**src/rtl/ingress_port_ctrl.sv**
```systemverilog
// Per-port ingress FIFO, header decoder and all-or-nothing crossbar requester.
// Define INGRESS_DROP_STATS_EN to build the saturating dropped-packet counter.
module ingress_port_ctrl #(
  parameter int DATA_W = 8,
  parameter int DEPTH  = 16
) (
  input  logic              clk,
  input  logic              rst_n,
  input  logic              in_valid,
  input  logic [DATA_W-1:0] in_data,
  output logic              in_ready,
  output logic              port_req,
  output logic [3:0]        port_dst,
  input  logic              grant,
  output logic              out_valid,
  output logic [DATA_W-1:0] out_data,
  output logic              out_sop,
  output logic              out_eop,
  output logic [15:0]       drop_count
);

  localparam int AW = $clog2(DEPTH);
  localparam logic [AW:0] PTR_ONE = {{AW{1'b0}}, 1'b1};

  // ST_HDR is the decode cycle between popping the header and requesting.
  typedef enum logic [2:0] {
    ST_IDLE = 3'd0,
    ST_HDR  = 3'd1,
    ST_REQ  = 3'd2,
    ST_SEND = 3'd3,
    ST_DROP = 3'd4
  } state_t;

  state_t            state_r, state_s;
  logic [DATA_W-1:0] mem_r [DEPTH];
  logic [AW:0]       wr_ptr_r, rd_ptr_r, wr_ptr_s, rd_ptr_s;
  logic              wr_en_s, rd_en_s, empty_s, hold_req_s;
  logic [DATA_W-1:0] head_s, hdr_q_r;
  logic [3:0]        rem_r;
  logic              in_ready_r, port_req_r, out_valid_r, out_sop_r, out_eop_r;
  logic [3:0]        port_dst_r;
  logic [DATA_W-1:0] out_data_r;

  function automatic logic ptr_full(input logic [AW:0] wp, input logic [AW:0] rp);
    return (wp[AW] != rp[AW]) && (wp[AW-1:0] == rp[AW-1:0]);
  endfunction

  assign wr_en_s    = in_valid && in_ready_r;
  assign empty_s    = (wr_ptr_r == rd_ptr_r);
  assign head_s     = mem_r[rd_ptr_r[AW-1:0]];
  assign wr_ptr_s   = wr_en_s ? (wr_ptr_r + PTR_ONE) : wr_ptr_r;
  assign rd_ptr_s   = rd_en_s ? (rd_ptr_r + PTR_ONE) : rd_ptr_r;
  assign hold_req_s = (state_s == ST_REQ) || (state_s == ST_SEND);

  // Next-state and FIFO pop decode
  always_comb begin
    state_s = state_r;
    rd_en_s = 1'b0;
    case (state_r)
      ST_IDLE: begin
        if (!empty_s) begin
          rd_en_s = 1'b1;
          state_s = ST_HDR;
        end else begin
          state_s = ST_IDLE;
        end
      end
      ST_HDR: begin
        if (hdr_q_r[3:0] == 4'b0000) begin
          state_s = ST_DROP;
        end else begin
          state_s = ST_REQ;
        end
      end
      ST_REQ: begin
        if (grant) begin
          state_s = ST_SEND;
        end else begin
          state_s = ST_REQ;
        end
      end
      ST_SEND: begin
        if (out_eop_r) begin
          state_s = ST_IDLE;
        end else if ((rem_r != 4'd0) && !empty_s) begin
          rd_en_s = 1'b1;
        end else begin
          state_s = ST_SEND;
        end
      end
      ST_DROP: begin
        if (rem_r == 4'd0) begin
          state_s = ST_IDLE;
        end else if (!empty_s) begin
          rd_en_s = 1'b1;
          state_s = (rem_r == 4'd1) ? ST_IDLE : ST_DROP;
        end else begin
          state_s = ST_DROP;
        end
      end
      default: begin
        state_s = ST_IDLE;
      end
    endcase
  end

  // State register and FIFO pointers; in_ready tracks the post-edge full flag
  always_ff @(posedge clk or negedge rst_n) begin
    if (!rst_n) begin
      state_r    <= ST_IDLE;
      wr_ptr_r   <= '0;
      rd_ptr_r   <= '0;
      in_ready_r <= 1'b0;
    end else begin
      state_r    <= state_s;
      wr_ptr_r   <= wr_ptr_s;
      rd_ptr_r   <= rd_ptr_s;
      in_ready_r <= !ptr_full(wr_ptr_s, rd_ptr_s);
    end
  end

  // FIFO storage
  always_ff @(posedge clk) begin
    if (wr_en_s) begin
      mem_r[wr_ptr_r[AW-1:0]] <= in_data;
    end
  end

  // Header latch and remaining payload count
  always_ff @(posedge clk or negedge rst_n) begin
    if (!rst_n) begin
      hdr_q_r <= '0;
      rem_r   <= 4'd0;
    end else if ((state_r == ST_IDLE) && rd_en_s) begin
      hdr_q_r <= head_s;
      rem_r   <= head_s[7:4];
    end else if (rd_en_s) begin
      rem_r   <= rem_r - 4'd1;
    end else begin
      rem_r   <= rem_r;
    end
  end

  // Registered arbiter request and crossbar flit outputs
  always_ff @(posedge clk or negedge rst_n) begin
    if (!rst_n) begin
      port_req_r  <= 1'b0;
      port_dst_r  <= 4'b0000;
      out_valid_r <= 1'b0;
      out_data_r  <= '0;
      out_sop_r   <= 1'b0;
      out_eop_r   <= 1'b0;
    end else begin
      port_req_r  <= hold_req_s;
      port_dst_r  <= hold_req_s ? hdr_q_r[3:0] : 4'b0000;
      out_valid_r <= 1'b0;
      out_data_r  <= '0;
      out_sop_r   <= 1'b0;
      out_eop_r   <= 1'b0;
      if ((state_r == ST_REQ) && grant) begin
        out_valid_r <= 1'b1;
        out_data_r  <= hdr_q_r;
        out_sop_r   <= 1'b1;
        out_eop_r   <= (hdr_q_r[7:4] == 4'd0);
      end else if ((state_r == ST_SEND) && rd_en_s) begin
        out_valid_r <= 1'b1;
        out_data_r  <= head_s;
        out_eop_r   <= (rem_r == 4'd1);
      end else begin
        out_valid_r <= 1'b0;
      end
    end
  end

`ifdef INGRESS_DROP_STATS_EN
  logic [15:0] drop_cnt_r;

  // Saturating count of packets entering DROP
  always_ff @(posedge clk or negedge rst_n) begin
    if (!rst_n) begin
      drop_cnt_r <= 16'h0000;
    end else if ((state_r == ST_HDR) && (state_s == ST_DROP) && (drop_cnt_r != 16'hFFFF)) begin
      drop_cnt_r <= drop_cnt_r + 16'h0001;
    end else begin
      drop_cnt_r <= drop_cnt_r;
    end
  end

  assign drop_count = drop_cnt_r;
`else
  assign drop_count = 16'h0000;
`endif

  assign in_ready  = in_ready_r;
  assign port_req  = port_req_r;
  assign port_dst  = port_dst_r;
  assign out_valid = out_valid_r;
  assign out_data  = out_data_r;
  assign out_sop   = out_sop_r;
  assign out_eop   = out_eop_r;

endmodule

```
**config.mk**
```make
export PLATFORM = ihp-sg13g2
export DESIGN_NAME = ingress_port_ctrl
export DESIGN_NICKNAME = d
export VERILOG_FILES = /design/src/rtl/ingress_port_ctrl.sv
export SDC_FILE = /design/constraint.sdc
export NUM_CORES = 1
export LEC_CHECK = 0
export ABC_CLOCK_PERIOD_IN_PS = 2300
export BUFFER_PORTS_ARGS = -buffer_cell sg13g2_buf_2
export CAP_MARGIN = 20
export CORE_UTILIZATION = 60
export DETAILED_ROUTE_END_ITERATION = 12
export PLACE_DENSITY = 0.84
export SETUP_SLACK_MARGIN = 0.02
export SYNTH_ARGS = -nofsm -noshare
export SYNTH_HDL_FRONTEND = slang
export SYNTH_SLANG_ARGS = --single-unit
export TNS_END_PERCENT = 20
```
**constraint.sdc**
```tcl
create_clock -name clk -period 2.3 [get_ports clk]
set_input_delay 0.575 -clock clk [delete_from_list [all_inputs] [get_ports clk]]
set_output_delay 0.575 -clock clk [all_outputs]
set_load 0.02 [all_outputs]
```
# Word-level counts from Yosys, hierarchy flattened
# Memory sizes are Yosys's and may differ from the RTL's.
# Index checks and enable logic that the tools add are counted.
# op_classes
n_reduce_logical	15
eq_ne	10
n_mux	28
add_sub_neg	3
# op_table
operator	count
2-to-1 mux 3 bit	6
2-to-1 mux 8 bit	2
case mux 3 bit (5 select lines)	1
2-to-1 mux 1 bit	13
equality test 3 x 2 -> 1 bit, second input constant	4
logical NOT 4 bit	3
2-to-1 mux 4 bit	3
adder 5 x 1 -> 5 bit, second input constant	2
2-to-1 mux 5 bit	2
logical AND 1 bit	6
equality test 5 bit	1
equality test 4 x 1 -> 1 bit, second input constant	1
equality test 4 bit	1
nonzero test 4 bit	1
subtractor 4 x 1 -> 4 bit, second input constant	1
equality test 3 x 1 -> 1 bit, second input constant	1
equality test 3 bit, second input constant	1
logical NOT 3 bit	1
case mux 1 bit (3 select lines)	1
logical NOT 1 bit	2
nonzero test 2 bit	1
logical OR 1 bit	1
inequality test 1 bit	1
# totals
n_memories	1
ram_bits	128
word_cells	69
in_bits	12
ff_bits	42
output_inout_bits	33
# memory_table
name	depth	word_bits	read_ports	rd_clocked_by_memory_dff	wr	line_no	source
mem_r	16	8	1	0	1	35	logic [DATA_W-1:0] mem_r [DEPTH];

# Depth between registers and ports, before layout
# Gate-level depths: netlist of the first run.
# logic_depth
word_depth	10
depth_mapped	10
depth_no_buf	7

# Worst setup path after synthesis of the first run
# No wires, ideal clock.
# synth_timing
kind	input-to-reg
from	input port in_valid
to	register in_ready_r, in the netlist in_ready
t_required_ns	2.173
setup_ns	0.127
cell_stages	8
setup_slack_ns	0.683
n_path_buf	1
arrival_time_ns	1.490
path_cell_list	nand4_1 > buf_4 > xnor2_1 > xor2_1 > or2_1 > mux2_1 > nand4_1 > o21ai_1
# synth_between
elab_chain_cells	5
elab_cells_between_ends	6
cone_classes	2 x eq/ne; 1 x mux; 3 x reduce/logical
# synth_rtl
element	line_no	source
start: declaration	9	input logic in_valid,
logical AND 1 bit (*)	48	assign wr_en_s = in_valid && in_ready_r;
2-to-1 mux 5 bit (*)	51	assign wr_ptr_s = wr_en_s ? (wr_ptr_r + PTR_ONE) : wr_ptr_r;
equality test 4 bit / inequality test 1 bit (equally long branches)	45	return (wp[AW] != rp[AW]) && (wp[AW-1:0] == rp[AW-1:0]);
logical AND 1 bit (*)	45	
logical NOT 1 bit (*)	118	in_ready_r <= !ptr_full(wr_ptr_s, rd_ptr_s);
end signal: assignment	118	
end: declaration	40	logic in_ready_r, port_req_r, out_valid_r, out_sop_r, out_eop_r;
# Mark *: on every way between the ends. The rest lies on a longest branch, timed or not.
# A chain may end at the register's enable or synchronous reset.

# Worst setup path after layout of the first run
# layout_timing
from	register rd_ptr_r[0]
to	register rem_r[2]
# layout_between
elab_chain_cells	8
elab_cells_between_ends	12
cone_classes	1 x eq/ne; 6 x mux; 4 x reduce/logical; 1 x memory
# layout_rtl
element	line_no	source
start: declaration	36	logic [AW:0] wr_ptr_r, rd_ptr_r, wr_ptr_s, rd_ptr_s;
start signal: assignment	117	rd_ptr_r <= rd_ptr_s;
equality test 5 bit	49	assign empty_s = (wr_ptr_r == rd_ptr_r);
logical NOT 1 bit	--	
logical AND 1 bit	85	end else if ((rem_r != 4'd0) && !empty_s) begin
2-to-1 mux 1 bit	85	
2-to-1 mux 1 bit	83	if (out_eop_r) begin
case mux 1 bit (3 select lines)	59	case (state_r)
logical AND 1 bit	134	end else if ((state_r == ST_IDLE) && rd_en_s) begin
2-to-1 mux 4 bit / nonzero test 2 bit (equally long branches)	--	
end signal: assignment	136	rem_r <= head_s[7:4];
end signal: assignment	138	rem_r <= rem_r - 4'd1;
end signal: assignment	140	rem_r <= rem_r;
end: declaration	39	logic [3:0] rem_r;
# Several ways; a longest one is shown, not always the timed one.

==> flow_summary.yaml, run 1 <==
power_and_ir_drop:
  powerDensity_nw_per_um2: 760
  ir_drop_v: 0.0101
  p_comb_share_pct: 27.6
  p_clk_share_pct: 23.2
  p_leak_nw: 536
  p_sw_mw: 3.13
  pwr-share-seq_pct: 49.2
  total_power_mw: 13.1
  internal-power_mw: 9.92
  p_sw_share_pct: 24.0
floorplanning:
  die_w_um: 191
  start_util_pct: 62.0
  rows: 40
  n_tap_cell: 0
  design.core.area_um2: 23500
  die_h_um: 191
  io_pins: 45
  die-area_um2: 36400
sta:
  max_freq_mhz: 594
  holdWs_ns: 0.309
  hold_viol: 0
  tns_ns: 0
  slew_headroom_pct: 77.0
  period_share_pct: 73.1
  rsz0062_at_grt: "no"
  fin_worst_skew_ns: 0.0112
  worstMarginPinSlew_ns: 0.577
  fin_crit_ns: 1.68
  final-max-slew-violation-count: 0
  fin_ws_ns: 0.618
  drv_fanout: 1
  setup_violations: 0
setup_path:
  crit_fanout: 8
  crit_required_ns: 2.53
  ff2ff_setup_slack_ns: 0.62
  cp.arrival_ns: 1.91
  max_stage_delay_ns: 0.40
  crit_family: "buffers and inverters"
  cp_cell_sequence: "buf_1 -> mux4_1 -> nor2b_1 -> a21oi_1 -> o21ai_1 -> nor2_1 -> nor3_1"
  cp_slowest_cell: "buf_1"
  path_buf_inv: 1
  rr_endpoint: "rem_r[2]"
  start_kind: "flip-flop"
  crit_type: "reg -> reg"
  rr_worst_depth: 7
  endpoint_kind: "flip-flop"
  rr_startpoint: "rd_ptr_r[0]"
synthesis:
  netlist_area_um2: 14600
  ys_seq_area_share_pct: 56.8
  ys_types: 31
  ys_ff_latch: 169
  yosys_warnings: 1
  postSynthAreaPerCell_um2: 24.2
  syn_inst: 602
final_layout:
  layout_common_cells: "dfrbpq_1, mux2_1, tiehi, buf_1"
  final_common_cell: "dfrbpq_1"
  nNetsFinal: 823
  regArea_um2: 8280
  drive_gt1_share_pct: 10.0
  area_growth_pct: 17.8
  num-fill-cells: 906
  multi_input_area_um2: 5470
  diodes: 0
clock_tree:
  clk_pin_slew_ns: 0.03
  cts_hold_buf: 0
  clockBufferDepth: 3
  cts_resized: 0
  root_buffer: "buf_8"
  clkSinkCount: 169
  numCtsBuffers: 49
  clock_latency_ns: 0.37
  post-cts-setup-buffer-count: 0
  cts_tree: "done"
  h-tree-depth: 5
worst_hold_path:
  min_from: "hdr_q_r[4]"
  hold_path_class: "reg -> reg"
  whs_endpoint: "hdr_q_r[4]"
  hold_depth: 2
drt:
  viasPerCell: 6.23
  drc: 0
  avgRoutedWirePerCell_um: 31.1
  wl_metal4_um: 879
  ant_nets: 0
  wl_metal3_um: 10600
  dr.pass1.iters: 4
  drtIter0Drc: 318
  wl_metal2_um: 13900
  dr_total_vias: 5100
  drt-total-wl_um: 25400
grt:
  grt_overflow: 0
  grt_pass1_wl_um: 39300
  antenna_found_initial: 0
  grt.total_usage_pct: 9.52
  grt_pass1_vias: 5373
  grt_max_degree: 17
status:
  violations: "max-fanout violations"
  status: "finished, violations left"
placement:
  place_ws_ns: 0.385
  routabilityCongestion: 0.519
  io_buffers: 28
  dp_hpwl_um: 18200
flow_run:
  max_cap_viol_count: 0
==> cell type report <==
type                    instances  area share, %
flip-flops and latches        169           48.2
multi-input cells             337           31.9
clock buffers                  49           8.76
tie cells                     144           6.09
repair buffers                 90           4.11
inverters                      20          0.634
clock inverters                 9          0.285
==> worst reg2reg max path: cells and delay by family (launching register included) <==
| kind | cells | stage delay [ns] |
|---|---|---|
| AO/OA/AOI/OAI | 2 | 0.27 |
| buffers and inverters | 1 | 0.40 |
| multiplexers | 1 | 0.27 |
| flip-flops | 1 | 0.29 |
| AND/OR/NAND/NOR | 3 | 0.33 |
==> Yosys cell counts <==
cell	instances	area share, %
tiehi	1	0.050
nand3b_1	2	0.17
and2_1	5	0.31
nor3_1	13	0.81
tielo	1	0.050
nand2_1	19	0.95
and3_1	1	0.087
mux4_1	33	8.6
inv_1	20	0.75
buf_8	3	0.49
nand2b_1	2	0.12
buf_1	56	2.8
dfrbpq_1	169	57
nor4_1	9	0.67
nor2_2	2	0.15
nor3_2	2	0.22
or2_1	5	0.31
buf_4	8	0.80
nand4_1	9	0.67
mux2_1	147	18
a21o_1	3	0.26
nor2b_1	13	0.81
xnor2_1	10	1.0
buf_2	6	0.37
nand3_1	6	0.37
nor2_1	13	0.65
xor2_1	7	0.70
buf_16	1	0.31
a22oi_1	10	0.74
o21ai_1	15	0.93
a21oi_1	11	0.68
==> per-layer routing <==
metal | part of all wire [%] | track usage (%)
Metal2 | 55 | 25.3
Metal3 | 42 | 14.0
Metal4 | 3.5 | 0.0244
Metal5 | 0.31 | 0
==> sequential cells by signal, indices dropped and copies added, names as in the netlist <==
name / cells
hdr_q_r: 8
in_ready: 1
mem_r: 128
out_data: 8
out_eop: 1
out_sop: 1
out_valid: 1
port_dst: 4
rd_ptr_r: 5
rem_r: 4
state_r: 3
wr_ptr_r: 5
==> power by group through the flow <==
stage          logic, mW  clock network (mW)  registers (mW)
5_1_grt             3.88                3.17            6.52
3_3_place_gp        3.41                   0            6.36
6_report            3.60                3.03            6.43
4_1_cts             3.59                3.03            6.43
3_5_place_dp        3.54                   0            6.44
2_1_floorplan       2.96                   0            6.25
==> stage by stage <==
step                cells  area, µm²  utilization, %
CTS                   818      17200            73.0
detailed placement    760      15600            66.4
global route          818      17200            73.0
global placement      760      15600            66.4
finish                818      17200            73.0
floorplan             744      15600               -
==> worst max path at each step <==
| stage | slack, ns | cells past startpoint | startpoint | endpoint |
|---|---|---|---|---|
| finish | 0.62 | 7 | rd_ptr_r[0] | rem_r[2] |
| global route | 0.48 | 9 | wr_ptr_r[1] | in_ready |
| CTS | 0.62 | 7 | rd_ptr_r[0] | rem_r[2] |
| detailed placement | 0.39 | 9 | in_valid | in_ready |
| global placement | 0.48 | 9 | in_valid | in_ready |
| floorplan | 0.68 | 8 | in_valid | in_ready |
==> cell families (layout without fill, tap and decap cells) <==
| group | Yosys count | after routing | synth area share (%) |
|---|---|---|---|
| AND/OR/NAND/NOR | 101 | 101 | 6.31 |
| multiplexers | 180 | 180 | 26.9 |
| flip-flops | 169 | 169 | 56.8 |
| AO/OA/AOI/OAI | 39 | 39 | 2.63 |
| XOR/XNOR | 17 | 17 | 1.69 |
| other | 2 | 144 | 0.0996 |
| buffers and inverters | 94 | 168 | 5.50 |
(Power assumes the default switching activity.)
==> run 2: changes to the inputs <==
ABC_AREA = 1   (was default)
ABC_CLOCK_PERIOD_IN_PS = 1700   (was 2300)
clock period = 1.7 ns   (was 2.3 ns; I/O delays follow)
==> flow_summary.yaml, run 2 <==
sta:
  fin_crit_ns: 1.51
  slew_headroom_pct: 87.9
  period_share_pct: 88.7
  drv_fanout: 1
  hold_viol: 0
  tns_ns: 0
  rsz0062_at_grt: "no"
  holdWs_ns: 0.264
  max_freq_mhz: 663
  worstMarginPinSlew_ns: 0.304
  fin_worst_skew_ns: 0.00509
  final-max-slew-violation-count: 0
  setup_violations: 0
setup_path:
  crit_required_ns: 1.94
  rr_worst_depth: 10
  endpoint_kind: "flip-flop"
  cp.arrival_ns: 1.75
  rr_startpoint: "rd_ptr_r[0]"
  rr_endpoint: "hdr_q_r[7]"
  ff2ff_setup_slack_ns: 0.19
  crit_type: "reg -> reg"
  start_kind: "flip-flop"
  crit_fanout: 8
drt:
  dr.pass1.iters: 4
  avgRoutedWirePerCell_um: 25.6
  drtIter0Drc: 528
  viasPerCell: 6.05
  dr_total_vias: 6838
  drt-total-wl_um: 28900
  ant_nets: 0
  drc: 0
clock_tree:
  numCtsBuffers: 49
  clock_latency_ns: 0.37
  clkSinkCount: 169
  h-tree-depth: 5
  root_buffer: "buf_8"
  cts_tree: "done"
  clockBufferDepth: 3
  clk_pin_slew_ns: 0.03
synthesis:
  ys.flop_type: "dfrbpq_1"
  ys_seq_area_share_pct: 58.0
  yosysTopAreaCellShare_pct: 58.0
  postSynthAreaPerCell_um2: 16.5
  ys_ff_latch: 169
  ys_types: 30
  yosysMostFrequentCell: "nand2_1"
  yosys_warnings: 1
  yosys-top-cells-area: "dfrbpq_1, o21ai_1, nand2_1"
  yosys-top-cells-count: "nand2_1, o21ai_1, dfrbpq_1, buf_1, nand3_1"
  yosysTopAreaCell: "dfrbpq_1"
  syn_inst: 867
  netlist_area_um2: 14300
final_layout:
  final_common_cell: "nand2_1"
  diodes: 0
  drive_gt1_share_pct: 10.3
  area_growth_pct: 21.5
  utilization_pct: 74.6
  layout_common_cells: "nand2_1, o21ai_1, dfrbpq_1, tiehi, buf_1"
  largest_reg_flops: 128
  nNetsFinal: 1136
  num-fill-cells: 980
grt:
  antenna_found_initial: 0
  grt_pass1_vias: 6615
  grt.total_usage_pct: 10.9
  grt_overflow: 0
  grt_pass1_wl_um: 44800
  grt_max_degree: 17
flow_run:
  max_cap_viol_count: 0
placement:
  dp_hpwl_um: 20300
  routabilityCongestion: 0.491
  io_buffers: 28
worst_hold_path:
  min_from: "in_data[1]"
  whs_endpoint: "mem_r[9][1]"
  hold_path_class: "in -> reg"
  hold_depth: 3
floorplanning:
  n_tap_cell: 0
  die_h_um: 189
  die_w_um: 189
  start_util_pct: 61.4
  die-area_um2: 35800
  io_pins: 45
  rows: 40
  design.core.area_um2: 23200
power_and_ir_drop:
  powerDensity_nw_per_um2: 987
  ir_drop_v: 0.0166
  p_leak_nw: 490
status:
  violations: "max-fanout violations"
  status: "finished, violations left"
==> run 2: cell count changes in the layout (fill, tap and decap cells not counted), moves of 14 or more <==
| cell | before | now |
|---|---|---|
| nand2_1 | 19 | 197 |
| mux4_1 | 33 | 0 |
| nand2b_1 | 2 | 31 |
| inv_1 | 29 | 54 |
| nor2_1 | 13 | 30 |
| buf_1 | 61 | 87 |
| o21ai_1 | 15 | 180 |
| a221oi_1 | 0 | 19 |
| buf_2 | 29 | 43 |
| mux2_1 | 147 | 1 |
| nand3_1 | 6 | 48 |
==> run 2: what timing repair did <==
item,CTS,global route
endpoints found under the setup margin,0,2
setup buffers,0,0
gates resized for setup,0,2
hold buffers,0,0
==> run 2: cell families after synthesis <==
logic type	after synthesis	synth area share [%]
flip-flops	169	58.0
multiplexers	1	0.127
XOR/XNOR	16	1.63
buffers and inverters	116	6.00
AND/OR/NAND/NOR	337	18.9
other	2	0.102
AO/OA/AOI/OAI	226	15.2
==> run 2: worst max-delay path by stage <==
| stage | from | to | slack [ns] | cells past startpoint |
|---|---|---|---|---|
| after floorplan | in_valid | in_ready | 0.41 | 9 |
| after global placement | in_valid | mem_r[9][2] | 0.16 | 9 |
| after detailed placement | in_valid | mem_r[1][3] | 0.06 | 8 |
| after CTS | rd_ptr_r[0] | hdr_q_r[7] | 0.12 | 10 |
| after global routing | rd_ptr_r[0] | hdr_q_r[7] | 0.04 | 9 |
| final | rd_ptr_r[0] | hdr_q_r[7] | 0.19 | 10 |
==> run 2: worst max-delay path: stages, from the launching register on <==
cell and delay, ns:
dfrbpq_1 0.27, buf_2 0.18, buf_1 0.13, buf_2 0.14, a21oi_1 0.09, a221oi_1 0.10
a21oi_1 0.09, o21ai_1 0.06, nand2_1 0.15, nand2_1 0.10, o21ai_1 0.08
==> run 2: report_power, final <==
| group | total (mW) | switching (mW) | internal (mW) |
|---|---|---|---|
| Clock | 4.13 | 1.32 | 2.81 |
| Combinational | 4.42 | 2.82 | 1.60 |
| Sequential | 8.56 | 0.712 | 7.85 |
==> run 2: layout make-up <==
| type | count | area, µm² | share of cell area, % |
|---|---|---|---|
| flip-flops and latches | 169 | 8280 | 47.8 |
| clock inverters | 9 | 49.0 | 0.283 |
| tie cells | 144 | 1050 | 6.03 |
| inverters | 47 | 263 | 1.52 |
| clock buffers | 49 | 1500 | 8.68 |
| repair buffers | 133 | 1070 | 6.20 |
| multi-input cells | 580 | 5110 | 29.5 |
==> run 2: per-stage QoR <==
stage          total power [mW]  cell area, µm²  worst slack (ns)  std cells
6_report                   17.1           17300             0.192       1131
4_1_cts                    17.0           17300             0.118       1131
3_5_place_dp               12.8           15800            0.0566       1073
3_3_place_gp               12.6           15800             0.157       1073
5_1_grt                    17.9           17300            0.0371       1131
2_1_floorplan              11.5           15300             0.409       1009
==> run 2: per-layer routing <==
metal   GRT usage [%]  wire length, µm
Metal3           16.1            12200
Metal4           1.26             2050
Metal5              0                0
Metal2           27.6            14700
